===== src/rtl/squeeze_scheduler_if.sv =====
// squeeze_scheduler_if
//   Groups the control/handshake signals of the SHAKE squeeze scheduler.
//   master : the scheduler side (drives hand-off, permutation request, status)
//   slave  : the environment side (start request, dump-stage and Keccak-core
//            feedback)
//
// Handshake semantics (all signals sampled on the rising clock edge):
//   - start is a one-cycle request, honoured only while the scheduler is idle;
//     out_len is captured in the same cycle.
//   - output_buffer_we_out is a one-cycle pulse that hands over the current
//     state block. It is only issued after output_buffer_available_wr was seen
//     high. The dump stage must drop available within three cycles of a
//     hand-off, so one available level never produces two writes.
//   - perm_start is a one-cycle request. perm_done is a one-cycle pulse from the
//     core and is only listened to while a permutation is outstanding.
//   - last_output_block_out and last_block_bytes qualify output_buffer_we_out.
//
// Ports:
//   start, out_len, output_buffer_available_wr, perm_done      -> scheduler
//   output_buffer_we_out, last_output_block_out, last_block_bytes,
//   perm_start, busy, done, block_count, state_dbg             <- scheduler
interface squeeze_scheduler_if #(
  parameter int LEN_W = 32
);
  logic             start;
  logic [LEN_W-1:0] out_len;
  logic             output_buffer_available_wr;
  logic             perm_done;
  logic             output_buffer_we_out;
  logic             last_output_block_out;
  logic [7:0]       last_block_bytes;
  logic             perm_start;
  logic             busy;
  logic             done;
  logic [LEN_W-1:0] block_count;
  logic [2:0]       state_dbg;

  modport master (
    input  start,
    input  out_len,
    input  output_buffer_available_wr,
    input  perm_done,
    output output_buffer_we_out,
    output last_output_block_out,
    output last_block_bytes,
    output perm_start,
    output busy,
    output done,
    output block_count,
    output state_dbg
  );

  modport slave (
    output start,
    output out_len,
    output output_buffer_available_wr,
    output perm_done,
    input  output_buffer_we_out,
    input  last_output_block_out,
    input  last_block_bytes,
    input  perm_start,
    input  busy,
    input  done,
    input  block_count,
    input  state_dbg
  );
endinterface


===== src/rtl/squeeze_scheduler.sv =====
// squeeze_scheduler
//   Sequences the SHAKE squeeze phase: hands rate-sized state blocks to the
//   dump stage, requests a Keccak permutation between blocks, and flags the
//   final block together with its count of valid bytes.
//
// Parameters:
//   RATE_BYTES : squeeze rate in bytes (1..255)
//   LEN_W      : width of the requested output length
//
// Ports:
//   clk : rising-edge clock
//   rst : asynchronous active-low reset
//   bus : squeeze_scheduler_if.master (see interface for signal semantics);
//         bus.state_dbg exposes the current FSM state.
//
// All outputs are flops loaded from the next state, so each output is a pure
// function of the state being entered and no input reaches an output
// combinationally.
module squeeze_scheduler #(
  parameter int RATE_BYTES = 136,
  parameter int LEN_W      = 32
) (
  input  logic                 clk,
  input  logic                 rst,
  squeeze_scheduler_if.master  bus
);

  typedef enum logic [2:0] {
    S_IDLE       = 3'd0,
    S_WAIT_AVAIL = 3'd1,
    S_ISSUE      = 3'd2,
    S_PERMUTE    = 3'd3,
    S_WAIT_PERM  = 3'd4,
    S_DONE       = 3'd5
  } state_t;

  localparam logic [LEN_W-1:0] RATE_L = LEN_W'(RATE_BYTES);

  state_t           state_q;
  state_t           state_d;
  logic [LEN_W-1:0] remaining_q;
  logic [LEN_W-1:0] block_count_q;
  logic             we_q;
  logic             last_q;
  logic [7:0]       bytes_q;
  logic             perm_start_q;
  logic             busy_q;
  logic             done_q;
  logic             final_block;

  // remaining only changes when leaving ISSUE, so it is already stable in
  // WAIT_AVAIL and can qualify the registered last/bytes outputs loaded on
  // the edge into ISSUE. An exact multiple of the rate therefore ends with
  // remaining == RATE_BYTES, never 0.
  assign final_block = (remaining_q <= RATE_L);

  always_comb begin
    state_d = state_q;
    unique case (state_q)
      S_IDLE: begin
        if (bus.start) begin
          state_d = (bus.out_len == '0) ? S_DONE : S_WAIT_AVAIL;
        end
      end
      S_WAIT_AVAIL: begin
        if (bus.output_buffer_available_wr) state_d = S_ISSUE;
      end
      S_ISSUE: begin
        state_d = final_block ? S_DONE : S_PERMUTE;
      end
      S_PERMUTE: begin
        state_d = S_WAIT_PERM;
      end
      S_WAIT_PERM: begin
        if (bus.perm_done) state_d = S_WAIT_AVAIL;
      end
      S_DONE: begin
        state_d = S_IDLE;
      end
      default: begin
        state_d = S_IDLE;
      end
    endcase
  end

  always_ff @(posedge clk or negedge rst) begin
    if (!rst) begin
      state_q       <= S_IDLE;
      remaining_q   <= '0;
      block_count_q <= '0;
      we_q          <= 1'b0;
      last_q        <= 1'b0;
      bytes_q       <= 8'd0;
      perm_start_q  <= 1'b0;
      busy_q        <= 1'b0;
      done_q        <= 1'b0;
    end else begin
      state_q <= state_d;

      if (state_q == S_IDLE && bus.start) begin
        remaining_q   <= bus.out_len;
        block_count_q <= '0;
      end

      if (state_q == S_ISSUE) begin
        block_count_q <= block_count_q + LEN_W'(1);
        if (!final_block) remaining_q <= remaining_q - RATE_L;
      end

      we_q         <= (state_d == S_ISSUE);
      last_q       <= (state_d == S_ISSUE) && final_block;
      // RATE_BYTES <= 255, so a final remaining value always fits in 8 bits.
      bytes_q      <= ((state_d == S_ISSUE) && final_block) ? remaining_q[7:0] : 8'd0;
      perm_start_q <= (state_d == S_PERMUTE);
      busy_q       <= (state_d != S_IDLE);
      done_q       <= (state_d == S_DONE);
    end
  end

  assign bus.output_buffer_we_out  = we_q;
  assign bus.last_output_block_out = last_q;
  assign bus.last_block_bytes      = bytes_q;
  assign bus.perm_start            = perm_start_q;
  assign bus.busy                  = busy_q;
  assign bus.done                  = done_q;
  assign bus.block_count           = block_count_q;
  assign bus.state_dbg             = state_q;

endmodule


===== src/flat_wrapper.sv =====
// flat-port wrapper written by rule: the top's interface ports become plain ports
module squeeze_scheduler_flat 
#(
  parameter int RATE_BYTES = 136,
  parameter int LEN_W      = 32
)
  (clk, rst, bus_start, bus_out_len, bus_output_buffer_available_wr, bus_perm_done, bus_output_buffer_we_out, bus_last_output_block_out, bus_last_block_bytes, bus_perm_start, bus_busy, bus_done, bus_block_count, bus_state_dbg);
  squeeze_scheduler_if #(.LEN_W(LEN_W)) bus_i ();
  input  logic clk;
  input  logic rst;
  input wire logic [$bits(bus_i.start)-1:0] bus_start;
  input wire logic [$bits(bus_i.out_len)-1:0] bus_out_len;
  input wire logic [$bits(bus_i.output_buffer_available_wr)-1:0] bus_output_buffer_available_wr;
  input wire logic [$bits(bus_i.perm_done)-1:0] bus_perm_done;
  output wire logic [$bits(bus_i.output_buffer_we_out)-1:0] bus_output_buffer_we_out;
  output wire logic [$bits(bus_i.last_output_block_out)-1:0] bus_last_output_block_out;
  output wire logic [$bits(bus_i.last_block_bytes)-1:0] bus_last_block_bytes;
  output wire logic [$bits(bus_i.perm_start)-1:0] bus_perm_start;
  output wire logic [$bits(bus_i.busy)-1:0] bus_busy;
  output wire logic [$bits(bus_i.done)-1:0] bus_done;
  output wire logic [$bits(bus_i.block_count)-1:0] bus_block_count;
  output wire logic [$bits(bus_i.state_dbg)-1:0] bus_state_dbg;
  assign bus_i.start = bus_start;
  assign bus_i.out_len = bus_out_len;
  assign bus_i.output_buffer_available_wr = bus_output_buffer_available_wr;
  assign bus_i.perm_done = bus_perm_done;
  assign bus_output_buffer_we_out = bus_i.output_buffer_we_out;
  assign bus_last_output_block_out = bus_i.last_output_block_out;
  assign bus_last_block_bytes = bus_i.last_block_bytes;
  assign bus_perm_start = bus_i.perm_start;
  assign bus_busy = bus_i.busy;
  assign bus_done = bus_i.done;
  assign bus_block_count = bus_i.block_count;
  assign bus_state_dbg = bus_i.state_dbg;
  squeeze_scheduler #(.RATE_BYTES(RATE_BYTES), .LEN_W(LEN_W)) u_core (.clk(clk), .rst(rst), .bus(bus_i));
endmodule

===== config.mk =====
export PLATFORM = asap7
export DESIGN_NAME = squeeze_scheduler_flat
export DESIGN_NICKNAME = d
export VERILOG_FILES = /design/src/rtl/squeeze_scheduler_if.sv /design/src/rtl/squeeze_scheduler.sv /design/src/flat_wrapper.sv
export SDC_FILE = /design/constraint.sdc
export NUM_CORES = 1
export LEC_CHECK = 0
export BUFFER_PORTS_ARGS = -buffer_cell BUFx2_ASAP7_75t_R
export CAP_MARGIN = 40
export CORE_ASPECT_RATIO = 0.8
export CORE_MARGIN = 1
export CORE_UTILIZATION = 57
export CORNER = BC
export CTS_CLUSTER_SIZE = 25
export DETAILED_ROUTE_END_ITERATION = 16
export HOLD_SLACK_MARGIN = 5.0
export PLACE_DENSITY = 0.82
export SETUP_SLACK_MARGIN = 20.0
export SYNTH_ARGS = -nofsm -noshare
export SYNTH_HDL_FRONTEND = slang
export SYNTH_SLANG_ARGS = --single-unit

===== constraint.sdc =====
# times in ps, capacitances in fF
create_clock -name clk -period 270 [get_ports clk]
set_input_delay 27 -clock clk [delete_from_list [all_inputs] [get_ports clk]]
set_output_delay 27 -clock clk [all_outputs]
set_load 0.5 [all_outputs]

==> impl_metrics.tcl, run 1 <==
set metrics [dict create \
    grt_pass1_vias 4645 \
    vias_per_cell 6.957 \
    clock_power_share_pct 19.4 \
    cts_buf_count 9 \
    postSynth.asyncResetShare_pct 100.0 \
    grt_util_all_layers_pct 10.29 \
    rr_endpoint "u_core.remaining_q[18]$_DFF_PN0_" \
    yosys_most_used_dff "DFFASRHQNx1" \
    syn2layout_area_growth_pct 26.75 \
    timing_worst_setup_path_type "reg2reg" \
    clk_root_buffer_cell "BUFx4" \
    achievable-frequency_mhz 4090 \
    number_of_warnings_issued_by_yosys 1 \
    post_synth_fa_ha_maj_area_fraction_pct 0 \
    detailed_routing_iteration_count_for_the_pre_antenna_repair_pass 4 \
    post_layout_cell_count 737 \
    ios 85 \
    clock_tree_from_tritoncts "done" \
    peakVddDrop_mv 6.002 \
    grt_first_pass_wirelength_mm 2.151 \
    floorplan.core_area_um2 107.6 \
    layout_worst_path_cycle_share_pct 90.56 \
    end_kind "register" \
    timing_worst_slew_pin_value_ps 165.4 \
    net-switching-power_mw 0.6043 \
    yosysTopAreaCellShare_pct 48.14 \
    post_synthesis_cells 448 \
    dominant_combinational_cell_family_by_area_after_synthesis "simple AND/OR/NAND/NOR gates" \
    hold-worst-slack_ps 6.305 \
    placed_cells_incl_taps 675 \
    switching_share_pct 38.71 \
    report.final.setup_viol 0 \
    p_leak_nw 39.81 \
    worst_skew_pair.late_latency_ps 48 \
    insertedDiodeCount 0 \
    die_w_um 13.75 \
    yosys.area_share.xor_xnor_pct 1.551 \
    cts.clk_slew.worst_paths_ps 21 \
    place_congestion 0.5572 \
    clock_sink_count 80 \
    synth_compound_area_share_pct 18.35 \
    start_util_pct 58.57 \
    synth-seq-cells 80 \
    totalWireLength_mm 1.336 \
    fin_worst_skew_ps 3.623 \
    cp_data_required_time_ps 304 \
    holdCritPathClass "in2async" \
    clk_path_buf_depth 2 \
    combinationalPowerShare_pct 41.3 \
    h-tree-depth 3 \
    drt_iter0_drc 150 \
    drv.max_cap_violation_count 0 \
    wl_per_cell_um 1.813 \
    die_area_um2 156.8 \
    grt_max_degree 81 \
    final-hold-violation-count 0 \
    antenna_left 0 \
    distinct_cell_type_count_after_synthesis 33 \
    rrSetupSlack_ps 25 \
    share_seq_of_total_power_pct 39.3 \
    crit_fanout 6 \
    max_slew_margin_pct 48.31 \
    post_synth.cell_area_avg_um2 0.1406 \
    dieHeight_um 11.40 \
    setup.worst_path.start_class "register" \
    synth_sequential_area_ratio_pct 48.14 \
    drc 0 \
    nets 701 \
    numPortBuffers 84 \
    post_route_cells_drive_above_1_share_pct 35.13 \
    power_report.internal_total_mw 0.9569 \
    power.density_cell_area_mw_per_mm2 19550 \
    unrepaired_setup_endpoints_after_global_routing "false" \
    post_synth_instance_area_um2 63.00 \
    run_status "finished, final reports clean" \
    dp_hpwl_um 965.1 \
    r2r.worst_path.cells 7 \
    timing.critical_path.arrival_ps 278 \
    yosys.area_share.simple_pct 24.67 \
    floorplan.rows 34 \
    gr-total-overflow 0 \
    fin_tns_setup_ps 0 \
    final_core_utilization_pct 74.23 \
    num_vias 5127 \
    timing_max_transition_violations_final 0 \
    period_minus_slack_ps 244.5 \
    r2r_start "u_core.remaining_q[25]$_DFF_PN0_" \
    synth.area.top_cells "DFFASRHQNx1, AO21x1, INVx1, NOR2x1, AND3x1" \
    fin_total_pwr_mw 1.561 \
    synth_top_cell_by_area "DFFASRHQNx1" \
]
## state kept, by name, indices dropped and copies added (netlist names)
register / flops
u_core.bus.perm_start: 1
u_core.bus.state_dbg: 3
u_core.bus.busy: 1
u_core.bus.done: 1
u_core.remaining_q: 32
u_core.bus.last_block_bytes: 8
u_core.bus.last_output_block_out: 1
u_core.bus.block_count: 32
u_core.bus.output_buffer_we_out: 1
## Yosys cell counts (4+ instances only)
library cell,number
AND2x2,16
AND3x1,23
AND4x1,6
AND4x2,13
AO21x1,53
AO221x1,6
AO22x1,4
AO32x1,5
AOI211x1,8
AOI21x1,4
BUFx2,13
DFFASRHQNx1,80
INVx1,75
NAND2x1,14
NOR2x1,26
OA211x2,14
OA21x2,5
OAI21x1,4
OR2x2,17
OR3x1,18
OR4x1,15
OR5x1,9
XNOR2x2,5
## power groups by stage
stage               Clock (mW)  Sequential (mW)  Combinational (mW)
finish                   0.303            0.613               0.645
global route             0.314            0.621               0.672
CTS                      0.304            0.615               0.626
detailed placement           0            0.624               0.613
global placement             0            0.621               0.604
floorplan                    0            0.610               0.515
## critical path: stages (launching register included)
cell,delay [ps]
DFFASRHQNx1,50
AND4x2,32
AND4x2,34
AOI211x1,33
BUFx3,28
AND4x2,17
OR3x1,22
NAND2x1,11
## worst max-delay path by stage
stage                                                 from                                      to  slack (ps)  depth (start not counted)
detailed placement   u_core.bus.block_count[5]$_DFFE_PN0P_  u_core.bus.block_count[25]$_DFFE_PN0P_          24                          6
global placement     u_core.bus.block_count[5]$_DFFE_PN0P_  u_core.bus.block_count[25]$_DFFE_PN0P_          30                          6
global route              u_core.remaining_q[17]$_DFF_PN0_        u_core.remaining_q[18]$_DFF_PN0_          22                          7
CTS                  u_core.bus.block_count[5]$_DFFE_PN0P_  u_core.bus.block_count[25]$_DFFE_PN0P_          24                          6
floorplan           u_core.bus.block_count[10]$_DFFE_PN0P_  u_core.bus.block_count[29]$_DFFE_PN0P_          21                          7
finish                    u_core.remaining_q[25]$_DFF_PN0_        u_core.remaining_q[18]$_DFF_PN0_          25                          7
## metrics by stage
step                instance area, um2  worst slack (ps)
floorplan                        66.46             21.17
CTS                              79.08             23.64
global placement                 74.40             30.05
finish                           79.85             25.50
global route                     79.85             21.98
detailed placement               74.40             24.44
## area by class of cell
class / count / area, um2
well taps: 68 / 1.983
inverters: 75 / 3.281
multi-input cells: 276 / 28.11
fillers: 542 / 27.72
flip-flops and latches: 80 / 30.33
repair buffers: 142 / 10.67
tie cells: 80 / 3.499
clock buffers: 11 / 1.327
clock inverters: 5 / 0.6561
## metal layers
metal / wire length [um] / global-route usage [%]
M5: 62 / 3.678
M7: 0 / 0
M4: 176 / 3.310
M6: 0 / 0
M3: 639 / 19.53
M2: 458 / 24.37
## layout by cell type (no fill, tap or decap), types with 6 or more instances in the layout
master | Yosys | routed
BUFx2 | 13 | 124
DFFASRHQNx1 | 80 | 80
TIEHIx1 | 1 | 80
INVx1 | 75 | 75
AO21x1 | 53 | 53
NOR2x1 | 26 | 26
AND3x1 | 23 | 23
OR3x1 | 18 | 18
OR2x2 | 17 | 17
BUFx3 | 2 | 17
AND2x2 | 16 | 16
OR4x1 | 15 | 15
NAND2x1 | 14 | 14
AND4x2 | 13 | 14
OA211x2 | 14 | 14
BUFx4 | 0 | 9
OR5x1 | 9 | 8
AOI211x1 | 8 | 8
AO221x1 | 6 | 6
## kinds of logic (layout without fill, tap and decap cells)
family,Yosys count,after routing
flip-flops,80,80
AND/OR/NAND/NOR,164,164
buffers and inverters,91,233
AO/OA/AOI/OAI,106,106
XOR/XNOR,6,6
other,1,80
## timing repair
action	4_1_cts	5_1_grt
setup endpoints to repair	0	9
hold buffers	37	3
setup buffers	0	6
resized for setup	0	2
hold endpoints to repair	66	7
(Power assumes the default switching activity.)
==> run 2: changes to the inputs <==
ABC_AREA = 1   (was not set)
CORE_UTILIZATION = 58   (was 57)
REMOVE_ABC_BUFFERS = 1   (was not set)
clock period = 250 ps   (was 270 ps; I/O delays follow)
==> impl_metrics.tcl, run 2 <==
set metrics [dict create \
    run_status "finished, final reports clean" \
    dp_hpwl_mm 1.209 \
    clk_path_buf_depth 2 \
    post_synth_instance_area_um2 76.06 \
    drv.max_cap_violation_count 0 \
    r2r.worst_path.cells 9 \
    drc 0 \
    fin_worst_skew_ps 3.458 \
    peakVddDrop_mv 7.974 \
    clk_root_buffer_cell "BUFx4" \
    share_seq_of_total_power_pct 30.7 \
    numPortBuffers 84 \
    rr_endpoint "u_core.remaining_q[29]$_DFF_PN0_" \
    distinct_cell_type_count_after_synthesis 28 \
    nets 861 \
    net-switching-power_mw 0.9449 \
    synth_sequential_area_ratio_pct 39.87 \
    worstPathCellList "NAND2x1, NOR2x1, NAND2x1, NOR2x2, AOI21x1, BUFx6f, AND2x2, NOR2x1, OAI21x1" \
    timing_max_transition_violations_final 0 \
    grt_pass1_vias 5664 \
    synth.area.top_cells "DFFASRHQNx1, NOR2x1, NAND2x1, INVx1, AOI21x1" \
    num_vias 6032 \
    clock_sink_count 80 \
    crit_fanout 18 \
    yosys_most_used_dff "DFFASRHQNx1" \
    hold-worst-slack_ps 9.167 \
    period_minus_slack_ps 226.4 \
    r2r_start "u_core.remaining_q[16]$_DFF_PN0_" \
    cts_buf_count 9 \
    detailed_routing_iteration_count_for_the_pre_antenna_repair_pass 6 \
    combinationalPowerShare_pct 51.4 \
    post_synth_most_frequent_cells "INVx1, DFFASRHQNx1, NOR2x1" \
    floorplan.core_area_um2 127.3 \
    layout.cells.most_common "BUFx2" \
    timing.final.ws_setup_ps 23.63 \
    number_of_warnings_issued_by_yosys 1 \
    unrepaired_setup_endpoints_after_global_routing "false" \
    insertedDiodeCount 0 \
    vias_per_cell 6.680 \
    layout_worst_path_cycle_share_pct 90.55 \
    n_fill_cell 637 \
    layout_common_cells "BUFx2, INVx1, DFFASRHQNx1, TIEHIx1, NOR2x1" \
    final-hold-violation-count 0 \
    ios 85 \
    min_delay_worst_endpoint "u_core.bus.state_dbg[0]$_DFF_PN0_" \
    wl_per_cell_um 1.848 \
    report.final.setup_viol 0 \
    clock_tree_from_tritoncts "done" \
    hold-path-cell-count 4 \
    end_kind "register" \
    drt_iter0_drc 114 \
    post_route_cells_drive_above_1_share_pct 30.40 \
    holdCritPathClass "in2reg" \
    cts.clk_slew.worst_paths_ps 19 \
    timing_worst_slew_pin_value_ps 88.59 \
    die_area_um2 181.2 \
    switching_share_pct 44.07 \
    rrSetupSlack_ps 24 \
    critPathMaxStageDelay_ps 51 \
    floorplan.rows 37 \
    postSynth.asyncResetShare_pct 100.0 \
    grt_util_all_layers_pct 11.81 \
    max_slew_margin_pct 72.32 \
    timing.critical_path.arrival_ps 260 \
    timing_worst_setup_path_type "reg2reg" \
    power.density_cell_area_mw_per_mm2 22380 \
    worst_skew_pair.late_latency_ps 49 \
    worst_hold_startpoint "bus_perm_done" \
    p_leak_nw 48.12 \
    place_congestion 0.5652 \
    post-synth-top-count-cell "INVx1" \
    grt_max_degree 58 \
    die_w_um 14.80 \
    place_ws_ps 4.721 \
    fin_tns_setup_ps 0 \
    antenna_left 0 \
    critPathSlowestCell "DFFASRHQNx1" \
    achievable-frequency_mhz 4417 \
    clock_power_share_pct 17.8 \
    totalWireLength_mm 1.669 \
    power_report.internal_total_mw 1.199 \
    start_util_pct 59.75 \
    post_synth.cell_area_avg_um2 0.1311 \
    synth-seq-cells 80 \
    gr-total-overflow 0 \
    syn2layout_area_growth_pct 25.93 \
    h-tree-depth 3 \
    synth_top_cell_by_area "DFFASRHQNx1" \
    yosysTopAreaCellShare_pct 39.87 \
    grt_first_pass_wirelength_mm 2.725 \
    final_core_utilization_pct 75.24 \
    cp_data_required_time_ps 284 \
    dieHeight_um 12.24 \
    setup.worst_path.start_class "register" \
    post_synthesis_cells 580 \
]
run 2: power groups by stage:
stage | Clock (mW) | Sequential (mW) | Combinational (mW)
after floorplan | 0 | 0.678 | 0.808
after global placement | 0 | 0.682 | 0.966
after detailed placement | 0 | 0.686 | 0.982
after CTS | 0.385 | 0.668 | 1.03
after global routing | 0.398 | 0.665 | 1.15
final | 0.383 | 0.658 | 1.10
run 2: cells by family (layout without fill, tap and decap cells):
kind of cell              count (synthesis)  after routing  synth area share [%]
and+or+nand+nor                         251            251                 30.96
AOI/OAI and AO/OA                       118            118                 18.23
buffers and inverters                   114            284                 7.514
DFF                                      80             80                 39.87
xor gates and xnor gates                 16             16                 3.374
other                                     1             80               0.05750
run 2: how the worst max path moves through the flow:
stage	start	end	slack, ps	depth (start not counted)
3_5_place_dp	u_core.remaining_q[3]$_DFF_PN0_	u_core.remaining_q[28]$_DFF_PN0_	5	9
5_1_grt	u_core.remaining_q[18]$_DFF_PN0_	u_core.remaining_q[29]$_DFF_PN0_	20	9
4_1_cts	u_core.remaining_q[5]$_DFF_PN0_	u_core.remaining_q[28]$_DFF_PN0_	19	9
6_report	u_core.remaining_q[16]$_DFF_PN0_	u_core.remaining_q[29]$_DFF_PN0_	24	9
2_1_floorplan	u_core.bus.state_dbg[2]$_DFF_PN0_	u_core.remaining_q[3]$_DFF_PN0_	-167	6
3_3_place_gp	u_core.remaining_q[3]$_DFF_PN0_	u_core.remaining_q[28]$_DFF_PN0_	10	9
run 2: stage by stage:
| stage | instance area [um2] | power (mW) | std cells |
|---|---|---|---|
| after detailed placement | 87.58 | 1.667 | 811 |
| after global routing | 95.79 | 2.215 | 903 |
| after CTS | 94.39 | 2.080 | 889 |
| final | 95.79 | 2.144 | 903 |
| after global placement | 87.58 | 1.648 | 811 |
| after floorplan | 77.99 | 1.486 | 640 |
run 2: layout make-up:
cell class              count  area (um2)  share of cell area (%)
clock buffers              14       1.968                   2.055
clock inverters             2      0.1895                  0.1979
inverters                  95       4.184                   4.368
multi-input cells         385       40.21                   41.98
flip-flops and latches     80       30.33                   31.66
well taps                  74       2.158                   2.253
tie cells                  80       3.499                   3.653
repair buffers            173       13.25                   13.84
run 2: layer usage:
metal / vias up / track usage, % / wire (um)
M6: 0 / 0 / 0
M1: 2284 / - / -
M7: - / 0 / 0
M4: 48 / 3.506 / 230
M3: 474 / 23.39 / 807
M2: 3226 / 28.96 / 590
M5: 0 / 2.163 / 40
run 2: worst max-delay path: cells and delay by family, from the launching register on:
family / cells / cell delay, ps
compound gates: 2 / 26
flops: 1 / 51
simple gates: 6 / 106
buf+inv: 1 / 23
run 2: what timing repair did:
action                                 CTS  global route
setup buffers                            3            12
gates resized for setup                  3             4
cloned                                   0             0
hold buffers                            59             2
setup endpoints to repair               30            33
pin swaps                                1             2
endpoints found under the hold margin   57             4
==> run 3: changes to the inputs <==
CORE_ASPECT_RATIO = 0.6   (was 0.8)
CORE_UTILIZATION = 60   (was 58)
CTS_BUF_LIST = BUFx8_ASAP7_75t_R   (was not set)
CTS_CLUSTER_DIAMETER = 20   (was not set)
PLACE_DENSITY = 0.84   (was 0.82)
==> impl_metrics.tcl, run 3 (synthesis gave the netlist of run 2 again) <==
set metrics [dict create \
    peakVddDrop_mv 10.01 \
    max_slew_margin_pct 61.39 \
    totalWireLength_mm 1.714 \
    floorplan.core_area_um2 125.0 \
    antenna_left 0 \
    worstPathCellList "BUFx3, INVx1, NAND2x1, NOR2x1, NAND2x1, AOI21x1, AOI21x1, BUFx6f, AO21x1, OAI21x1" \
    clock_sink_count 80 \
    timing_worst_slew_pin_value_ps 123.6 \
    report.final.setup_viol 0 \
    vias_per_cell 7.017 \
    grt_first_pass_wirelength_mm 2.679 \
    critPathMaxStageDelay_ps 53 \
    unrepaired_setup_endpoints_after_global_routing "true" \
    gr-total-overflow 0 \
    holdCritPathClass "in2reg" \
    die_area_um2 177.3 \
    cts.clk_slew.worst_paths_ps 13 \
    clk_root_buffer_cell "BUFx8" \
    dieHeight_um 10.72 \
    p_leak_nw 47.60 \
    num_vias 6112 \
    layout.cells.most_common "BUFx2" \
    wl_per_cell_um 1.968 \
    timing.final.ws_setup_ps 22.90 \
    achievable-frequency_mhz 4403 \
    syn2layout_area_growth_pct 23.69 \
    die_w_um 16.54 \
    fin_worst_skew_ps 3.572 \
    final_core_utilization_pct 75.24 \
    timing_max_transition_violations_final 0 \
    seqCellArea_um2 30.33 \
    post_route_cells_drive_above_1_share_pct 28.25 \
    post_layout_cell_count 871 \
    drv.max_cap_violation_count 0 \
    grt_max_degree 36 \
    cp_data_required_time_ps 276 \
    layout_common_cells "BUFx2, INVx1, DFFASRHQNx1, TIEHIx1, NOR2x1" \
    h-tree-depth 3 \
    detailed_routing_iteration_count_for_the_pre_antenna_repair_pass 4 \
    power.density_cell_area_mw_per_mm2 23110 \
    n_fill_cell 616 \
    ios 85 \
    timing.critical_path.arrival_ps 254 \
    clk_path_buf_depth 2 \
    grt_pass1_vias 5516 \
    hold-worst-slack_ps 7.362 \
    fin_tns_setup_ps 0 \
    placed_cells_incl_taps 801 \
    critPathSlowestCell "DFFASRHQNx1" \
    place_ws_ps 9.274 \
    insertedDiodeCount 0 \
    timing_worst_setup_path_type "reg2reg" \
    worst_skew_pair.late_latency_ps 42 \
    crit_fanout 24 \
    clock_tree_from_tritoncts "done" \
    place_congestion 0.5872 \
    cts_buf_count 9 \
    worst_hold_startpoint "bus_out_len[22]" \
    final-hold-violation-count 0 \
    fin_total_pwr_mw 2.174 \
    r2r_start "u_core.remaining_q[3]$_DFF_PN0_" \
    layout_worst_path_cycle_share_pct 90.84 \
    drc 0 \
    dp_hpwl_mm 1.275 \
    run_status "finished, final reports clean" \
    floorplan.rows 32 \
    end_kind "register" \
    post_route_standard_cell_area_excluding_fillers_um2 94.08 \
    setup.worst_path.start_class "register" \
    nets 839 \
    multi_input_area_um2 40.27 \
    drt_iter0_drc 145 \
    timing.critical_path.from "u_core.remaining_q[3]$_DFF_PN0_" \
    numPortBuffers 84 \
    start_util_pct 60.83 \
    grt_util_all_layers_pct 11.70 \
    place_area_um2 87.29 \
    period_minus_slack_ps 227.1 \
]
[run 3: cell types whose count changed in the layout (fill, tap and decap cells not counted), moves of 2 or more]
| cell | previous run | this run |
|---|---|---|
| BUFx12 | 3 | 0 |
| BUFx2 | 145 | 111 |
| BUFx3 | 24 | 35 |
| BUFx4 | 9 | 0 |
| BUFx8 | 2 | 9 |
| INVx1 | 93 | 95 |
| INVx4 | 1 | 3 |
[run 3: timing repair]
item                                    4_1_cts  5_1_grt
endpoints found under the setup margin       21       13
pin swaps                                     0        3
resized for setup                             3        2
setup buffers                                 6       21
hold buffers                                 27        0
hold endpoints to repair                     31        0
[run 3: where the power goes]
part	total, mW	internal [mW]	switching [mW]
Clock	0.359	0.175	0.184
Sequential	0.668	0.544	0.124
Combinational	1.15	0.480	0.667
Total	2.17	1.20	0.975
[run 3: routing by layer]
metal	GRT usage, %	wire length (um)	up-vias
M5	2.626	51	0
M6	0	0	0
M3	22.52	808	554
M2	28.73	602	3253
M4	3.449	251	65
M7	0	0	-
M1	-	-	2240
[run 3: final timing paths]
check	end	slack (ps)	cells after the start
max	u_core.remaining_q[6]$_DFF_PN0_	23	10
min	u_core.remaining_q[22]$_DFF_PN0_	7	4
max reg2reg	u_core.remaining_q[6]$_DFF_PN0_	23	10
min reg2reg	u_core.remaining_q[7]$_DFF_PN0_	44	1
max in group asynchronous	u_core.remaining_q[6]$_DFF_PN0_	159	3
min in group asynchronous	u_core.bus.block_count[26]$_DFFE_PN0P_	13	2
[run 3: area by class of cell]
cell class	instances	area share [%]
Tap cell	64	1.984
Clock inverter	7	0.5114
Clock buffer	9	1.674
Sequential cell	80	32.23
Tie cell	80	3.719
Timing Repair Buffer	151	12.63
Inverter	95	4.448
Multi-Input combinational cell	385	42.80
[run 3: critical path, delay by kind of cell (launching register included)]
family                 cells  cell delay, ps
DFF                        1              53
buffers and inverters      3              54
AOI/OAI and AO/OA          4              68
and+or+nand+nor            3              28
